`src/rtl/a2d_chnl_sched.sv`:
```
// a2d_chnl_sched: drives the shared A2D SPI monarch across the four analog inputs.
// Each conversion is two SPI transactions separated by a short idle gap.
// Battery requests are sticky and take priority over the round-robin slot.
// A per-transaction watchdog aborts a hung SPI.
module a2d_chnl_sched #(
    parameter logic [2:0] CH_LFT   = 3'd0,
    parameter logic [2:0] CH_RGHT  = 3'd4,
    parameter logic [2:0] CH_STEER = 3'd5,
    parameter logic [2:0] CH_BATT  = 3'd6,
    parameter int         GAP_CYC  = 4,
    parameter int         TIMEOUT  = 2048
) (
    input  logic        clk_i,
    input  logic        rst_i,
    input  logic        nxt_i,
    input  logic        batt_req_i,
    output logic        wrt_o,
    output logic [15:0] cmd_o,
    input  logic        done_i,
    input  logic [15:0] rd_data_i,
    output logic [11:0] lft_ld_o,
    output logic [11:0] rght_ld_o,
    output logic [11:0] steer_pot_o,
    output logic [11:0] batt_o,
    output logic [3:0]  upd_o,
    output logic        busy_o,
    output logic        err_o,
    output logic [7:0]  miss_cnt_o
);

    // One counter serves both the gap timer and the watchdog; size it for the larger.
    localparam int CNT_MAX = (TIMEOUT > GAP_CYC) ? TIMEOUT : GAP_CYC;
    localparam int CNT_W   = $clog2(CNT_MAX) + 1;

    // Slot index: 0 lft, 1 rght, 2 steer, 3 batt (matches the upd bit order).
    localparam logic [1:0] SEL_BATT = 2'd3;

    typedef enum logic [1:0] {IDLE, TX1, GAP, TX2} state_t;

    state_t             state_q, state_d;
    logic [1:0]         sel_q, sel_d;
    logic [1:0]         rr_q, rr_d;
    logic [CNT_W-1:0]   cnt_q, cnt_d;
    logic               batt_pend_q, batt_pend_d;
    logic               wrt_q, wrt_d;
    logic [15:0]        cmd_q, cmd_d;
    logic [3:0]         upd_q, upd_d;
    logic               busy_q, busy_d;
    logic               err_q, err_d;
    logic [7:0]         miss_q, miss_d;
    logic [11:0]        lft_q, rght_q, steer_q, batt_q;
    logic               clr_batt;
    logic               batt_eff;
    logic               unused_rd_hi;

    // Only the 12-bit conversion result is meaningful.
    assign unused_rd_hi = ^rd_data_i[15:12];

    // A request arriving in the same clk as nxt still wins the slot.
    assign batt_eff = batt_pend_q | batt_req_i;

    function automatic logic [2:0] ch_of(input logic [1:0] sel);
        case (sel)
            2'd0:    ch_of = CH_LFT;
            2'd1:    ch_of = CH_RGHT;
            2'd2:    ch_of = CH_STEER;
            default: ch_of = CH_BATT;
        endcase
    endfunction

    // Next-state and registered-output logic for the conversion sequencer.
    always_comb begin
        state_d  = state_q;
        sel_d    = sel_q;
        rr_d     = rr_q;
        cnt_d    = cnt_q + 1'b1;
        cmd_d    = cmd_q;
        wrt_d    = 1'b0;
        upd_d    = 4'b0000;
        err_d    = 1'b0;
        clr_batt = 1'b0;
        case (state_q)
            IDLE: begin
                cnt_d = cnt_q;
                if (nxt_i || batt_eff) begin
                    sel_d   = batt_eff ? SEL_BATT : rr_q;
                    cmd_d   = {2'b00, ch_of(sel_d), 11'h000};
                    wrt_d   = 1'b1;
                    cnt_d   = '0;
                    state_d = TX1;
                end
            end
            TX1: begin
                if (done_i) begin
                    cnt_d   = '0;
                    state_d = GAP;
                end else if (cnt_q == CNT_W'(TIMEOUT - 1)) begin
                    err_d   = 1'b1;
                    state_d = IDLE;
                end
            end
            GAP: begin
                if (cnt_q == CNT_W'(GAP_CYC - 1)) begin
                    wrt_d   = 1'b1;
                    cnt_d   = '0;
                    state_d = TX2;
                end
            end
            TX2: begin
                if (done_i) begin
                    upd_d[sel_q] = 1'b1;
                    state_d      = IDLE;
                    if (sel_q == SEL_BATT) clr_batt = 1'b1;
                    else rr_d = (rr_q == 2'd2) ? 2'd0 : rr_q + 2'd1;
                end else if (cnt_q == CNT_W'(TIMEOUT - 1)) begin
                    err_d   = 1'b1;
                    state_d = IDLE;
                end
            end
            default: state_d = IDLE;
        endcase
        // A new request in the completing clk must survive the clear.
        batt_pend_d = batt_req_i | (batt_pend_q & ~clr_batt);
        busy_d      = (state_d != IDLE);
        miss_d      = miss_q;
        if (nxt_i && (state_q != IDLE) && (miss_q != 8'hFF)) miss_d = miss_q + 8'd1;
    end

    // Sequencer state and control outputs.
    always_ff @(posedge clk_i or posedge rst_i) begin
        if (rst_i) begin
            state_q     <= IDLE;
            sel_q       <= 2'd0;
            rr_q        <= 2'd0;
            cnt_q       <= '0;
            batt_pend_q <= 1'b0;
            wrt_q       <= 1'b0;
            cmd_q       <= 16'h0000;
            upd_q       <= 4'b0000;
            busy_q      <= 1'b0;
            err_q       <= 1'b0;
            miss_q      <= 8'h00;
        end else begin
            state_q     <= state_d;
            sel_q       <= sel_d;
            rr_q        <= rr_d;
            cnt_q       <= cnt_d;
            batt_pend_q <= batt_pend_d;
            wrt_q       <= wrt_d;
            cmd_q       <= cmd_d;
            upd_q       <= upd_d;
            busy_q      <= busy_d;
            err_q       <= err_d;
            miss_q      <= miss_d;
        end
    end

    // Result registers load on the same condition that raises their upd strobe.
    always_ff @(posedge clk_i or posedge rst_i) begin
        if (rst_i) begin
            lft_q   <= 12'h000;
            rght_q  <= 12'h000;
            steer_q <= 12'h000;
            batt_q  <= 12'h000;
        end else begin
            if (upd_d[0]) lft_q   <= rd_data_i[11:0];
            if (upd_d[1]) rght_q  <= rd_data_i[11:0];
            if (upd_d[2]) steer_q <= rd_data_i[11:0];
            if (upd_d[3]) batt_q  <= rd_data_i[11:0];
        end
    end

    assign wrt_o       = wrt_q;
    assign cmd_o       = cmd_q;
    assign upd_o       = upd_q;
    assign busy_o      = busy_q;
    assign err_o       = err_q;
    assign miss_cnt_o  = miss_q;
    assign lft_ld_o    = lft_q;
    assign rght_ld_o   = rght_q;
    assign steer_pot_o = steer_q;
    assign batt_o      = batt_q;

endmodule

```
`config.mk`:
```
export PLATFORM = asap7
export DESIGN_NAME = a2d_chnl_sched
export DESIGN_NICKNAME = d
export VERILOG_FILES = /design/src/rtl/a2d_chnl_sched.sv
export SDC_FILE = /design/constraint.sdc
export NUM_CORES = 1
export LEC_CHECK = 0
export BUFFER_PORTS_ARGS = -buffer_cell BUFx2_ASAP7_75t_R
export CAP_MARGIN = 20
export CORE_ASPECT_RATIO = 1.4
export CORE_MARGIN = 1.5
export CORE_UTILIZATION = 30
export CORNER = TC
export DETAILED_ROUTE_END_ITERATION = 10
export PLACE_DENSITY = 0.58
export SLEW_MARGIN = 20
export SYNTH_ARGS = -nofsm -noshare
export SYNTH_HDL_FRONTEND = slang
export SYNTH_SLANG_ARGS = --single-unit
```
`constraint.sdc`:
```
# times in ps, capacitances in fF
create_clock -name clk_i -period 300 [get_ports clk_i]
set_input_delay 45 -clock clk_i [delete_from_list [all_inputs] [get_ports clk_i]]
set_output_delay 45 -clock clk_i [all_outputs]
set_load 0.5 [all_outputs]
```
==> impl_results.rst <==
.. list-table::
   :header-rows: 1

   * - Metric
     - Value
   * - Status
     - completed
   * - Starting Density
     - 0.308
   * - Largest net degree at the start of global routing
     - 71
   * - Fraction of power spent switching nets
     - 0.336
   * - End of the worst register-to-register path
     - cnt_q[2]$_DFFE_PP0P_
   * - Ys async rst share
     - 1.00
   * - First-iteration detailed-routing DRC count
     - 119
   * - CP Data Required Time
     - 347 ps
   * - Overflow left after global routing
     - 0
   * - Maximum fanout along the worst path
     - 20
   * - Portion of total power attributed to the clock network
     - 0.233
   * - Root Driver
     - BUFx4_ASAP7_75t_R
   * - Arr. time, crit path
     - 318 ps
   * - Clock tree sinks
     - 85
   * - Area fraction in and, or, nand and nor cells after synthesis
     - 0.174
   * - Clock transition at path regs
     - 26 ps
   * - Worst Max-Slew Pin Slew
     - 152 ps
   * - Fmax
     - 3690 MHz
   * - Count of synthesis-stage warnings from yosys
     - 1
   * - Height of the die
     - 19.8 um
   * - Share of final-layout standard cells stronger than drive strength 1
     - 0.400
   * - Final hold violation count
     - 0
   * - Relative slew margins
     - 0.524
   * - TNS Setup
     - 0 ps
   * - DRC
     - 0
   * - Commonest cells after routing, fill and taps aside
     - INVx1_ASAP7_75t_R, BUFx2_ASAP7_75t_R, DFFASRHQNx1_ASAP7_75t_R, TIEHIx1_ASAP7_75t_R, OR2x2_ASAP7_75t_R
   * - Worst Hold Slack
     - 5.32 ps
   * - Worst setup slack after placement
     - 34.1 ps
   * - Beginning of the worst register-to-register path
     - state_q[0]$_DFF_PP0_
   * - Total power
     - 0.926 mW
   * - Netlist area before placement
     - 60.8 sq um
   * - M3 track utilization from global routing
     - 0.120
   * - Fin. max-slew vios
     - 0
   * - Leakage component of the power
     - 52.0 nW
   * - Antenna violation net count after detailed routing
     - 0
   * - Layout Cell Area excl Fill
     - 74.7 sq um
   * - Adder-Cell Fraction of Synth Area
     - 0
   * - Cell area after placement
     - 72.7 sq um
   * - Fraction of M2 tracks used by global routing
     - 0.116
   * - TritonCTS clock tree
     - done
   * - Post-CTS setup buffers
     - 0
   * - Final setup violation count
     - 0
   * - Ant diodes
     - 0
   * - Number of max-cap violations
     - 0
   * - Sequential share of power
     - 0.437
   * - Reg-to-reg setup timing slack
     - 29 ps
   * - Switching power summed over all nets
     - 0.311 mW
   * - Sort of element at the end of the critical path
     - register
   * - Total die area
     - 298 sq um
   * - Number of clock buffers inserted by TritonCTS
     - 9
   * - Bufs on Longest Clock Path
     - 2
   * - Type of the worst min-delay path
     - in2async
   * - Via count of the first global-routing pass
     - 4,006
   * - Die width
     - 15.0 um
   * - Number of cells on the worst reg-to-reg path
     - 4
   * - Worst Slack Setup Final
     - 29.2 ps
   * - Global-route usage over all layers
     - 0.0555
   * - M4 Track Usage GR
     - 0.0177
   * - Mean instance size in the synthesized netlist
     - 0.144 sq um
   * - Xor and xnor fraction of the mapped netlist area
     - 0.0115
   * - Largest family of logic cells by synthesized area
     - simple AND/OR/NAND/NOR gates
   * - Post-route clock skew
     - 4.07 ps
   * - Port Buffer Count
     - 82
   * - Filler-free cell count of the finished design
     - 719
   * - Wire length per cell after detailed routing
     - 1.88 um
   * - Power per Cell Area
     - 12,400 nW/um^2
   * - Area share of the largest cell type after synthesis
     - 0.530
   * - Sequential area share after synthesis
     - 0.530
   * - Total detailed-routing wirelength
     - 1.35 mm
   * - Number of H-tree levels
     - 3
   * - Setup crit start kind
     - register
   * - Most common library cell in the layout ignoring fill and taps
     - INVx1_ASAP7_75t_R
   * - Final HPWL from detailed placement
     - 1.02 mm
   * - First-pass DRT Iterations
     - 3
   * - Global-route wire length before repair
     - 2.09 mm
   * - Final worst path period share
     - 0.903
   * - Clock insertion delay at the later pin of the skew report
     - 65 ps
   * - Leading cell types by total area after synthesis
     - DFFASRHQNx1_ASAP7_75t_R, OA21x2_ASAP7_75t_R, OR2x2_ASAP7_75t_R, INVx1_ASAP7_75t_R, AO31x2_ASAP7_75t_R
   * - Final layout net count
     - 613
   * - Number of ports placed on the die boundary
     - 100
   * - Core outline area
     - 197 sq um
   * - Post-synthesis to final-layout area growth
     - 22.8%
   * - GRT Max-Usage Layer
     - M3
   * - Finished Core Util
     - 0.378
   * - Cell type contributing the most total cell area after synthesis
     - DFFASRHQNx1_ASAP7_75t_R
   * - Vias/cell
     - 5.80
   * - Max VDD drop
     - 2670 uV
   * - Global placement routability congestion
     - 0.530
   * - Post-synthesis register bit count
     - 85
   * - Final Critical Period
     - 271 ps
   * - Count of standard-cell rows
     - 61
   * - Number of instances in the synthesized netlist
     - 421
   * - Compound-Gate Fraction of Synth Area
     - 0.170
   * - Type of the setup path with the least slack
     - reg2reg
   * - Cell total after placement
     - 701
   * - Number of distinct library cell variants in the gate-level netlist after synthesis
     - 31
   * - Comb pwr share
     - 0.329
   * - RSZ-0062 raised after global routing
     - false
   * - Cell-internal power
     - 0.614 mW
   * - Dominant synthesized flop cell
     - DFFASRHQNx1_ASAP7_75t_R
   * - Via count of the routed design
     - 4,169
synth_stat cells, drive strengths merged, types with 6 or more instances:
master	n
DFFASRHQN	85
OA211	11
AO31	7
AND4	8
OR4	11
BUF	29
OA21	49
NOR2	10
INV	97
AO21	13
OR2	51
NAND2	6
AOI21	8
OR3	10
sequential cells by signal, summed over array words and instances, names as in the netlist:
register and count:
batt_o 12, cnt_q 12, lft_ld_o 12, rght_ld_o 12, steer_pot_o 12, miss_cnt_o 8
upd_o 4, cmd_o 3, rr_q 2, sel_q 2, state_q 2, batt_pend_q 1
busy_o 1, err_o 1, wrt_o 1
timing repair:
action	4_1_cts	5_1_grt
hold buffers	2	0
resized for setup	0	0
endpoints found under the hold margin	16	0
worst max-delay path, cell delays in order (launching register included):
cell                     delay (ps)
DFFASRHQNx1_ASAP7_75t_R          89
AND2x4_ASAP7_75t_R               36
AND4x2_ASAP7_75t_R               67
OR4x1_ASAP7_75t_R                29
OA211x2_ASAP7_75t_R              27
worst max-delay path by stage:
stage / to / start / depth (start not counted)
6_report: cnt_q[2]$_DFFE_PP0P_ / state_q[0]$_DFF_PP0_ / 4
5_1_grt: batt_o[4]$_DFFE_PP0P_ / sel_q[1]$_DFFE_PP0P_ / 4
4_1_cts: batt_o[11]$_DFFE_PP0P_ / sel_q[1]$_DFFE_PP0P_ / 4
3_5_place_dp: batt_o[11]$_DFFE_PP0P_ / sel_q[1]$_DFFE_PP0P_ / 4
3_3_place_gp: batt_o[6]$_DFFE_PP0P_ / sel_q[1]$_DFFE_PP0P_ / 4
2_1_floorplan: batt_o[0]$_DFFE_PP0P_ / rst_i / 1
power by group through the flow:
stage | clock, mW | sequential [mW] | combinational, mW
final | 0.216 | 0.405 | 0.305
after global routing | 0.230 | 0.409 | 0.325
after CTS | 0.221 | 0.405 | 0.310
after detailed placement | 0 | 0.414 | 0.308
after global placement | 0 | 0.412 | 0.305
after floorplan | 0 | 0.404 | 0.235
metal layers:
metal | wire, um | vias up
M7 | 0 | -
M6 | 0 | 0
M5 | 39 | 2
M4 | 104 | 50
M3 | 687 | 220
M2 | 518 | 2336
M1 | - | 1561
layout make-up:
| cell class | instances | area [sq um] |
|---|---|---|
| Timing Repair Buffer | 93 | 6.97 |
| Inverter | 97 | 4.26 |
| Fill cell | 1005 | 123 |
| Clock inverter | 2 | 0.160 |
| Multi-Input combinational cell | 208 | 21.6 |
| Clock buffer | 14 | 1.65 |
| Tie cell | 98 | 4.29 |
| Sequential cell | 85 | 32.2 |
| Tap cell | 122 | 3.56 |
cell families (layout without fill, tap and decap cells):
kind of cell    Yosys count  in the layout
buf+inv                 126            206
simple gates            113            113
xor+xnor                  4              4
other cells               2             98
flops                    85             85
compound gates           91             91
Power figures use the tool's default switching activity.
